[config.mk]
export PLATFORM = asap7
export DESIGN_NAME = wm_phase_timer
export DESIGN_NICKNAME = d
export VERILOG_FILES = /design/src/rtl/wm_pkg.sv /design/src/rtl/wm_tick_prescaler.sv /design/src/rtl/wm_phase_timer.sv
export SDC_FILE = /design/constraint.sdc
export NUM_CORES = 1
export LEC_CHECK = 0
export BUFFER_PORTS_ARGS = -buffer_cell BUFx2_ASAP7_75t_R
export CORE_ASPECT_RATIO = 0.9
export CORE_MARGIN = 1.2
export CORE_UTILIZATION = 60
export CORNER = TC
export CTS_CLUSTER_DIAMETER = 5
export DETAILED_ROUTE_END_ITERATION = 8
export PLACE_DENSITY = 0.87
export SYNTH_ARGS = -nofsm -noshare
export SYNTH_HDL_FRONTEND = slang
export SYNTH_SLANG_ARGS = --single-unit
[constraint.sdc]
# times in ps, capacitances in fF
create_clock -name clk -period 360 [get_ports clk]
set_clock_uncertainty 5 [all_clocks]
set_input_delay 54 -clock clk [delete_from_list [all_inputs] [get_ports clk]]
set_output_delay 54 -clock clk [all_outputs]
set_load 0.5 [all_outputs]
[src/rtl/wm_pkg.sv]
// Shared washer definitions: state codes, programme codes and the per-phase
// duration table used by both the control FSM and the phase timer.
package wm_pkg;

  localparam logic [3:0] ST_OFF   = 4'h0;
  localparam logic [3:0] ST_IDLE  = 4'h1;
  localparam logic [3:0] ST_FILL  = 4'h2;
  localparam logic [3:0] ST_WASH  = 4'h3;
  localparam logic [3:0] ST_DRAIN = 4'h4;
  localparam logic [3:0] ST_RINSE = 4'h5;
  localparam logic [3:0] ST_SPIN  = 4'h6;
  localparam logic [3:0] ST_DONE  = 4'h7;
  localparam logic [3:0] ST_SLEEP = 4'h8;

  localparam logic [2:0] MODE_NORMAL     = 3'd0;
  localparam logic [2:0] MODE_QUICK      = 3'd1;
  localparam logic [2:0] MODE_HEAVY      = 3'd2;
  localparam logic [2:0] MODE_DELICATE   = 3'd3;
  localparam logic [2:0] MODE_RINSE_SPIN = 3'd4;
  localparam logic [2:0] MODE_SPIN_ONLY  = 3'd5;

  typedef enum logic [1:0] {T_IDLE, T_RUN, T_HOLD, T_EXPIRED} tstate_t;

  function automatic logic is_timed(input logic [3:0] state);
    return (state >= ST_FILL) && (state <= ST_SPIN);
  endfunction

  // Unlisted programmes (6, 7) fall back to the normal programme.
  function automatic logic [7:0] phase_ticks(input logic [2:0] mode, input logic [3:0] state);
    logic [7:0] fill, wash, drain, rinse, spin;
    case (mode)
      MODE_QUICK:      {fill, wash, drain, rinse, spin} = {8'd2, 8'd4,  8'd2, 8'd3, 8'd3};
      MODE_HEAVY:      {fill, wash, drain, rinse, spin} = {8'd5, 8'd12, 8'd3, 8'd8, 8'd6};
      MODE_DELICATE:   {fill, wash, drain, rinse, spin} = {8'd4, 8'd6,  8'd3, 8'd5, 8'd2};
      MODE_RINSE_SPIN: {fill, wash, drain, rinse, spin} = {8'd4, 8'd0,  8'd3, 8'd6, 8'd5};
      MODE_SPIN_ONLY:  {fill, wash, drain, rinse, spin} = {8'd0, 8'd0,  8'd2, 8'd0, 8'd5};
      default:         {fill, wash, drain, rinse, spin} = {8'd4, 8'd8,  8'd3, 8'd6, 8'd5};
    endcase
    case (state)
      ST_FILL:  return fill;
      ST_WASH:  return wash;
      ST_DRAIN: return drain;
      ST_RINSE: return rinse;
      ST_SPIN:  return spin;
      default:  return 8'd0;
    endcase
  endfunction

  function automatic int max_phase_ticks();
    int m = 0;
    for (int md = 0; md < 8; md++) begin
      for (int st = int'(ST_FILL); st <= int'(ST_SPIN); st++) begin
        if (int'(phase_ticks(3'(md), 4'(st))) > m) m = int'(phase_ticks(3'(md), 4'(st)));
      end
    end
    return m;
  endfunction

endpackage

[src/rtl/wm_tick_prescaler.sv]
// Free-running divider 0..TICK_DIV-1; tick is high for one enabled cycle at the wrap.
module wm_tick_prescaler #(
  parameter int TICK_DIV = 10
) (
  input  logic clk,
  input  logic rst_n,
  input  logic clear,
  input  logic enable,
  output logic tick
);

  localparam int PW = (TICK_DIV > 1) ? $clog2(TICK_DIV) : 1;
  localparam logic [PW-1:0] LAST = PW'(TICK_DIV - 1);

  logic [PW-1:0] count;

  assign tick = enable && (count == LAST);

  always_ff @(posedge clk or negedge rst_n) begin
    if (!rst_n) begin
      count <= '0;
    end else if (clear) begin
      count <= '0;
    end else if (enable) begin
      count <= tick ? '0 : count + 1'b1;
    end
  end

endmodule

[src/rtl/wm_phase_timer.sv]
// Phase-duration timer: reloads on every FSM state change, counts the phase down in
// prescaled ticks, and also times the IDLE auto-off.
module wm_phase_timer
  import wm_pkg::*;
#(
  parameter int TICK_DIV = 10,
  parameter int CNT_W    = 8,
  parameter int IDLE_TO  = 20
) (
  input  logic             clk,
  input  logic             rst_n,
  input  logic [3:0]       crnt_state,
  input  logic [2:0]       mode,
  input  logic             pause_active,
  output logic             timer_done,
  output logic             idle_timeout,
  output logic [CNT_W-1:0] remaining,
  output logic             phase_busy
);

  localparam int IW = (IDLE_TO > 1) ? $clog2(IDLE_TO + 1) : 1;

  if (TICK_DIV < 1) begin : g_bad_div
    $error("wm_phase_timer: TICK_DIV must be at least 1");
  end
  if (max_phase_ticks() > (2 ** CNT_W) - 1) begin : g_bad_width
    $error("wm_phase_timer: duration table does not fit in CNT_W bits");
  end

  logic [3:0]       prev_state;
  logic             change;
  logic             load;
  logic [CNT_W-1:0] load_val;
  logic             run_en;
  logic             tick;
  tstate_t          tstate, tstate_nxt;
  logic [CNT_W-1:0] remaining_nxt;
  logic             done_nxt;

  logic             idle_en;
  logic             idle_tick;
  logic             idle_fired;
  logic [IW-1:0]    idle_cnt;

  assign change     = (crnt_state != prev_state);
  assign load       = change && is_timed(crnt_state);
  assign load_val   = CNT_W'(phase_ticks(mode, crnt_state));
  assign run_en     = ((tstate == T_RUN) || (tstate == T_HOLD)) && !pause_active && !change;
  assign phase_busy = (tstate == T_RUN) || (tstate == T_HOLD);
  assign idle_en    = (crnt_state == ST_IDLE) && !change && !idle_fired;

  wm_tick_prescaler #(.TICK_DIV(TICK_DIV)) u_phase_div (
    .clk    (clk),
    .rst_n  (rst_n),
    .clear  (change),
    .enable (run_en),
    .tick   (tick)
  );

  wm_tick_prescaler #(.TICK_DIV(TICK_DIV)) u_idle_div (
    .clk    (clk),
    .rst_n  (rst_n),
    .clear  (change),
    .enable (idle_en),
    .tick   (idle_tick)
  );

  always_ff @(posedge clk or negedge rst_n) begin
    if (!rst_n) begin
      prev_state <= ST_OFF;
      tstate     <= T_IDLE;
      remaining  <= '0;
      timer_done <= 1'b0;
    end else begin
      prev_state <= crnt_state;
      tstate     <= tstate_nxt;
      remaining  <= remaining_nxt;
      timer_done <= done_nxt;
    end
  end

  // A state change always wins over a tick or expiry of the old phase.
  always_comb begin
    tstate_nxt    = tstate;
    remaining_nxt = remaining;
    done_nxt      = 1'b0;
    if (change) begin
      if (load) begin
        remaining_nxt = load_val;
        if (load_val == '0) begin
          done_nxt   = 1'b1;
          tstate_nxt = T_EXPIRED;
        end else begin
          tstate_nxt = pause_active ? T_HOLD : T_RUN;
        end
      end else begin
        tstate_nxt    = T_IDLE;
        remaining_nxt = '0;
      end
    end else begin
      case (tstate)
        T_RUN, T_HOLD: begin
          tstate_nxt = pause_active ? T_HOLD : T_RUN;
          if (tick && (remaining != '0)) begin
            remaining_nxt = remaining - 1'b1;
            if (remaining == CNT_W'(1)) begin
              done_nxt   = 1'b1;
              tstate_nxt = T_EXPIRED;
            end
          end
        end
        default: remaining_nxt = '0;
      endcase
    end
  end

  // One timeout per visit to IDLE; only a state change re-arms it.
  always_ff @(posedge clk or negedge rst_n) begin
    if (!rst_n) begin
      idle_cnt     <= '0;
      idle_fired   <= 1'b0;
      idle_timeout <= 1'b0;
    end else if (change) begin
      idle_cnt     <= '0;
      idle_fired   <= 1'b0;
      idle_timeout <= 1'b0;
    end else if (idle_tick) begin
      if (idle_cnt == IW'(IDLE_TO - 1)) begin
        idle_cnt     <= '0;
        idle_fired   <= 1'b1;
        idle_timeout <= 1'b1;
      end else begin
        idle_cnt     <= idle_cnt + 1'b1;
        idle_timeout <= 1'b0;
      end
    end else begin
      idle_timeout <= 1'b0;
    end
  end

endmodule
==> results of run 1 <==
## worst max path at each step
| stage | startpoint | depth (start not counted) | to |
|---|---|---|---|
| 6_report | tstate[1] | 8 | u_phase_div.count[3] |
| 5_1_grt | tstate[1] | 8 | u_phase_div.count[3] |
| 4_1_cts | tstate[1] | 8 | u_phase_div.count[3] |
| 3_5_place_dp | crnt_state[0] | 7 | tstate[0] |
| 3_3_place_gp | crnt_state[0] | 7 | timer_done |
| 2_1_floorplan | crnt_state[0] | 8 | timer_done |
## flip-flops by register name, indices dropped and copies added (netlist names)
name	count
remaining	8
idle_cnt	5
prev_state	4
u_idle_div.count	4
u_phase_div.count	4
tstate	2
idle_fired	1
idle_timeout	1
timer_done	1
## critical path, cell delays in order, from the launching register on
cell,delay (ps)
DFFASRHQNx1,66
XNOR2x2,45
INVx2,16
AND5x2,37
BUFx3,32
AND4x1,38
AOI21x1,12
OAI22x1,16
AND2x2,25
## power by group through the flow
stage	Sequential, mW	Clock (mW)	Combinational [mW]
2_1_floorplan	0.0668	0	0.0339
6_report	0.0652	0.0714	0.0426
5_1_grt	0.0654	0.0750	0.0453
3_3_place_gp	0.0671	0	0.0417
4_1_cts	0.0652	0.0715	0.0424
3_5_place_dp	0.0672	0	0.0423
## layout make-up
cell class	instances	share of cell area
clock buffer	8	0.0239
inverter	31	0.0401
sequential	30	0.332
tie	30	0.0384
timing repair buffer	25	0.0550
tap	48	0.0409
multi-input combinational	149	0.469
## metal layers
layer  up-vias  track usage
M2        1176        0.177
M6           0            0
M1         847            -
M7           -            0
M4          15       0.0283
M3         140        0.155
M5           0       0.0206
## stage by stage
step	hold WS, ps	instances	util	power, mW	setup slack [ps]
2_1_floorplan	27.8	250	-	0.101	56.5
3_3_place_gp	58.4	312	0.700	0.109	38.9
3_5_place_dp	58.1	312	0.700	0.110	35.2
4_1_cts	1.79	320	0.717	0.179	50.4
5_1_grt	5.27	321	0.719	0.186	39.4
6_report	9.29	321	0.719	0.179	48.0
## kinds of logic (layout without fill, tap and decap cells)
kind of cell	after synthesis	count (layout)	share of synthesized area
flops	30	30	0.381
compound gates	48	48	0.173
simple gates	88	88	0.294
buf+inv	41	64	0.0801
xor+xnor	13	13	0.0698
other cells	1	30	0.00146
## cell usage after synthesis, drive strengths merged (4+ instances only)
cell        n
INV        31
DFFASRHQN  30
AND3       19
AND4       16
AO21       14
AND2       12
NAND2      11
BUF        10
NOR2       10
OA21       10
XNOR2       9
AOI21       7
AND5        5
OA211       5
OR4         5
AO32        4
XOR2        4
## repair_timing
action / 4_1_cts / 5_1_grt
hold buffers: 0 / 1
endpoints found under the setup margin: 0 / 0
hold endpoints to repair: 0 / 1
==> flow_summary.json, run 1 <==
{
  "status": "finished clean",
  "p_leak_nw": 25.9,
  "htree_levels": 2,
  "crit_type": "reg2reg",
  "clock_power_share": 0.398,
  "ys_seq_elements": 30,
  "cap_violations": 0,
  "setup_tns_ps": 0,
  "ys.flop_type": "DFFASRHQNx1",
  "slew_headroom": 0.584,
  "rr_startpoint": "tstate[1]",
  "slew_violations": 0,
  "seqCellArea_um2": 11.4,
  "netSwitchingPower_uw": 60.6,
  "holdCritStartpoint": "crnt_state[1]",
  "cts_buffers": 5,
  "fillers": 254,
  "final_hold_viol_count": 0,
  "ir_drop_mv": 1.38,
  "drive_above_1_share": 0.300,
  "netlist_area_um2": 29.9,
  "overflow": 0,
  "wl_per_cell_um": 1.64,
  "synthArstFlopShare": 1.00,
  "wl_m3_um": 258,
  "highest_layer": "M5",
  "antenna_left": 0,
  "worstPathMaxFanout": 13,
  "synthToLayoutAreaGrowth_pct": 14.6,
  "start_kind": "flop",
  "start_util": 0.627,
  "holdPathStages": 1,
  "yosysWarnings": 1,
  "yosysSeqAreaShare": 0.381,
  "tightest_slew_ps": 133,
  "clk_pin_slew_ps": 30,
  "sw_frac_of_total": 0.338,
  "synth_area_leaders": "DFFASRHQNx1, AND3x1, AND4x1",
  "cts_resized": 0,
  "drt_pass1_iterations": 4,
  "fmax_mhz": 3200,
  "reg2regPathDepth": 8,
  "routed_wl_um": 527,
  "grt_pass1_wl_um": 909,
  "p_int_uw": 119,
  "cp_data_required_time_ps": 390,
  "cts.sinks": 30,
  "die-area_um2": 89.4,
  "clock_latency_ps": 51,
  "arrival_ps": 342,
  "coreArea_um2": 47.6,
  "floorplan.io_pins": 21,
  "num_vias": 2178,
  "grt_use_total": 0.0784,
  "layout_common_cells": "INVx1, DFFASRHQNx1, TIEHIx1",
  "vias_per_cell": 6.79,
  "first_global_vias": 2045,
  "fp.dieW_um": 9.84,
  "r2r_setup_slack_ps": 48,
  "synth_cell_types": 32,
  "drc_errors": 0,
  "placed_cell_area_um2": 33.3,
  "holdPathEnd": "prev_state[1]",
  "m2Wirelength_um": 196,
  "wl_m4_um": 60,
  "nets": 282,
  "r2r-end": "u_phase_div.count[3]",
  "numPortBuffers": 20,
  "die_h_um": 9.09,
  "end_kind": "flop",
  "timing.final.crit_share": 0.867,
  "dr.first_iter.drc_count": 38,
  "cts_setup_buffers": 0,
  "clockBufferDepth": 2,
  "synth_top_area_share": 0.381,
  "gp_congestion": 0.565,
  "num_rows": 24,
  "fin_area_um2": 34.2,
  "syn_area_per_cell_um2": 0.135,
  "dp.final_hpwl_um": 409,
  "synthCells": 221,
  "antenna_cells": 0,
  "setup_violations": 0,
  "hold_path.class": "in2reg",
  "rsz0062_at_grt": "false",
  "multiInputGateArea_um2": 16.1,
  "pwr-share-comb": 0.238,
  "cts-root-buf": "BUFx2",
  "power_density_nw_per_um2": 5240,
  "finalCriticalPeriod_ps": 312,
  "cts_tree": "built",
  "grt_max_degree": 31,
  "yosys.area.top_type": "DFFASRHQNx1",
  "seqPwrFrac": 0.364
}
No activity file was read; power rests on OpenSTA's default activity.
==> run 2, diff against run 1 <==
--- a/config.mk
+++ b/config.mk
@@ -12,7 +12,9 @@
 export CORNER = TC
 export CTS_CLUSTER_DIAMETER = 5
 export DETAILED_ROUTE_END_ITERATION = 8
+export MAX_ROUTING_LAYER = M5
 export PLACE_DENSITY = 0.87
 export SYNTH_ARGS = -nofsm -noshare
 export SYNTH_HDL_FRONTEND = slang
 export SYNTH_SLANG_ARGS = --single-unit
+export TNS_END_PERCENT = 1
==> constraint.sdc (replaced) <==
# times in ps, capacitances in fF
create_clock -name clk -period 390 [get_ports clk]
set_clock_uncertainty 5 [all_clocks]
set_input_delay 58.5 -clock clk [delete_from_list [all_inputs] [get_ports clk]]
set_output_delay 58.5 -clock clk [all_outputs]
set_load 0.5 [all_outputs]
==> flow_summary.json, run 2 (same netlist as run 1, synthesis figures left out) <==
{
  "clk_pin_slew_ps": 30,
  "hold_path.class": "in2reg",
  "die_h_um": 9.09,
  "clockBufferDepth": 2,
  "largest_reg_flops": 8,
  "die-area_um2": 89.4,
  "worstPathMaxFanout": 7,
  "cp_data_required_time_ps": 419,
  "htree_levels": 2,
  "start_util": 0.627,
  "start_kind": "flop",
  "cts_buffers": 5,
  "grt_use_total": 0.0958,
  "cts-root-buf": "BUFx2",
  "fillers": 266,
  "finalCriticalPeriod_ps": 316,
  "routed_wl_um": 510,
  "gp_congestion": 0.580,
  "num_rows": 24,
  "setup_violations": 0,
  "timing.final.crit_share": 0.809,
  "clock_power_share": 0.414,
  "cts_setup_buffers": 0,
  "cap_violations": 0,
  "rsz0062_at_grt": "false",
  "antenna_left": 0,
  "numPortBuffers": 20,
  "cts.sinks": 30,
  "floorplan.io_pins": 21,
  "drt_pass1_iterations": 4,
  "vias_per_cell": 6.82,
  "sw_frac_of_total": 0.329,
  "netSwitchingPower_uw": 55.4,
  "overflow": 0,
  "dp.final_hpwl_um": 376,
  "seqPwrFrac": 0.357,
  "fmax_mhz": 3170,
  "crit_type": "reg2reg",
  "coreArea_um2": 47.6,
  "top_regs": "remaining x8, idle_cnt x5",
  "post-place-ws_ps": 55.3,
  "status": "finished clean",
  "grt_pass1_wl_um": 855,
  "p_leak_nw": 25.6,
  "p_int_uw": 113,
  "drive_above_1_share": 0.293,
  "cts_resized": 0,
  "cts_hold_buf": 0,
  "layout_common_cells": "INVx1, DFFASRHQNx1, TIEHIx1",
  "tightest_slew_ps": 130,
  "final_hold_viol_count": 0,
  "use_m4": 0.0193,
  "grt_busiest_layer": "M2",
  "num_vias": 2169,
  "wl_per_cell_um": 1.60,
  "ir_drop_mv": 1.47,
  "cts_tree": "built",
  "power_density_nw_per_um2": 4950,
  "largest_register": "remaining",
  "clock_latency_ps": 50,
  "end_kind": "flop",
  "gr-usage-m3": 0.144,
  "setup_tns_ps": 0,
  "grtUsagem2": 0.174,
  "antenna_cells": 0,
  "drc_errors": 0,
  "slew_headroom": 0.594,
  "slew_violations": 0,
  "synthToLayoutAreaGrowth_pct": 14.0,
  "fin_ws_ps": 74.5,
  "grt_max_degree": 31,
  "dr.first_iter.drc_count": 47,
  "fp.dieW_um": 9.84,
  "multiInputGateArea_um2": 16.1,
  "arrival_ps": 345,
  "seqCellArea_um2": 11.4,
  "nets": 279,
  "first_global_vias": 1997,
  "pwr-share-comb": 0.229
}
run 2: layer usage:
layer	wire, µm	vias up
M4	36	13
M1	-	841
M5	9	0
M2	212	1191
M7	0	-
M6	0	0
M3	252	124
run 2: final cells by class:
type                    count  area share
repair buffers             22      0.0480
tie cells                  30      0.0386
well taps                  48      0.0411
flip-flops and latches     30       0.334
clock buffers               8      0.0261
inverters                  31      0.0403
multi-input cells         149       0.472
run 2: stage by stage:
step	area [µm²]	util	std cells	hold WS [ps]	total power [mW]
after global routing	34.0	0.715	318	3.12	0.174
after global placement	33.1	0.696	310	56.0	0.100
after CTS	34.0	0.715	318	4.72	0.169
after detailed placement	33.1	0.696	310	56.7	0.101
after floorplan	31.1	-	250	32.3	0.0930
final	34.0	0.715	318	5.38	0.169
run 2: path summary, 6_finish.rpt:
path	endpoint	from	depth (start not counted)	slack, ps
worst min-delay path	prev_state[3]	crnt_state[3]	1	5
min in group asynchronous	idle_timeout	rst_n	1	22
worst max register to register	remaining[6]	tstate[1]	7	74
worst max-delay path	remaining[6]	tstate[1]	7	74
worst min register to register	idle_cnt[4]	idle_cnt[4]	1	57
max in group asynchronous	remaining[7]	rst_n	1	330
run 2: worst max-delay path: stages, from the launching register on:
cell and delay (ps):
DFFASRHQNx1 65, XNOR2x2 44, INVx2 16, AND5x2 46, AND5x2 50, AND3x1 29, XNOR2x2 24, AND2x2 19
run 2: power groups by stage:
stage                     sequential [mW]  clock (mW)  combinational (mW)
after CTS                          0.0601      0.0700              0.0387
after global placement             0.0619           0              0.0383
after detailed placement           0.0620           0              0.0386
after global routing               0.0603      0.0724              0.0410
final                              0.0601      0.0697              0.0386
after floorplan                    0.0617           0              0.0313
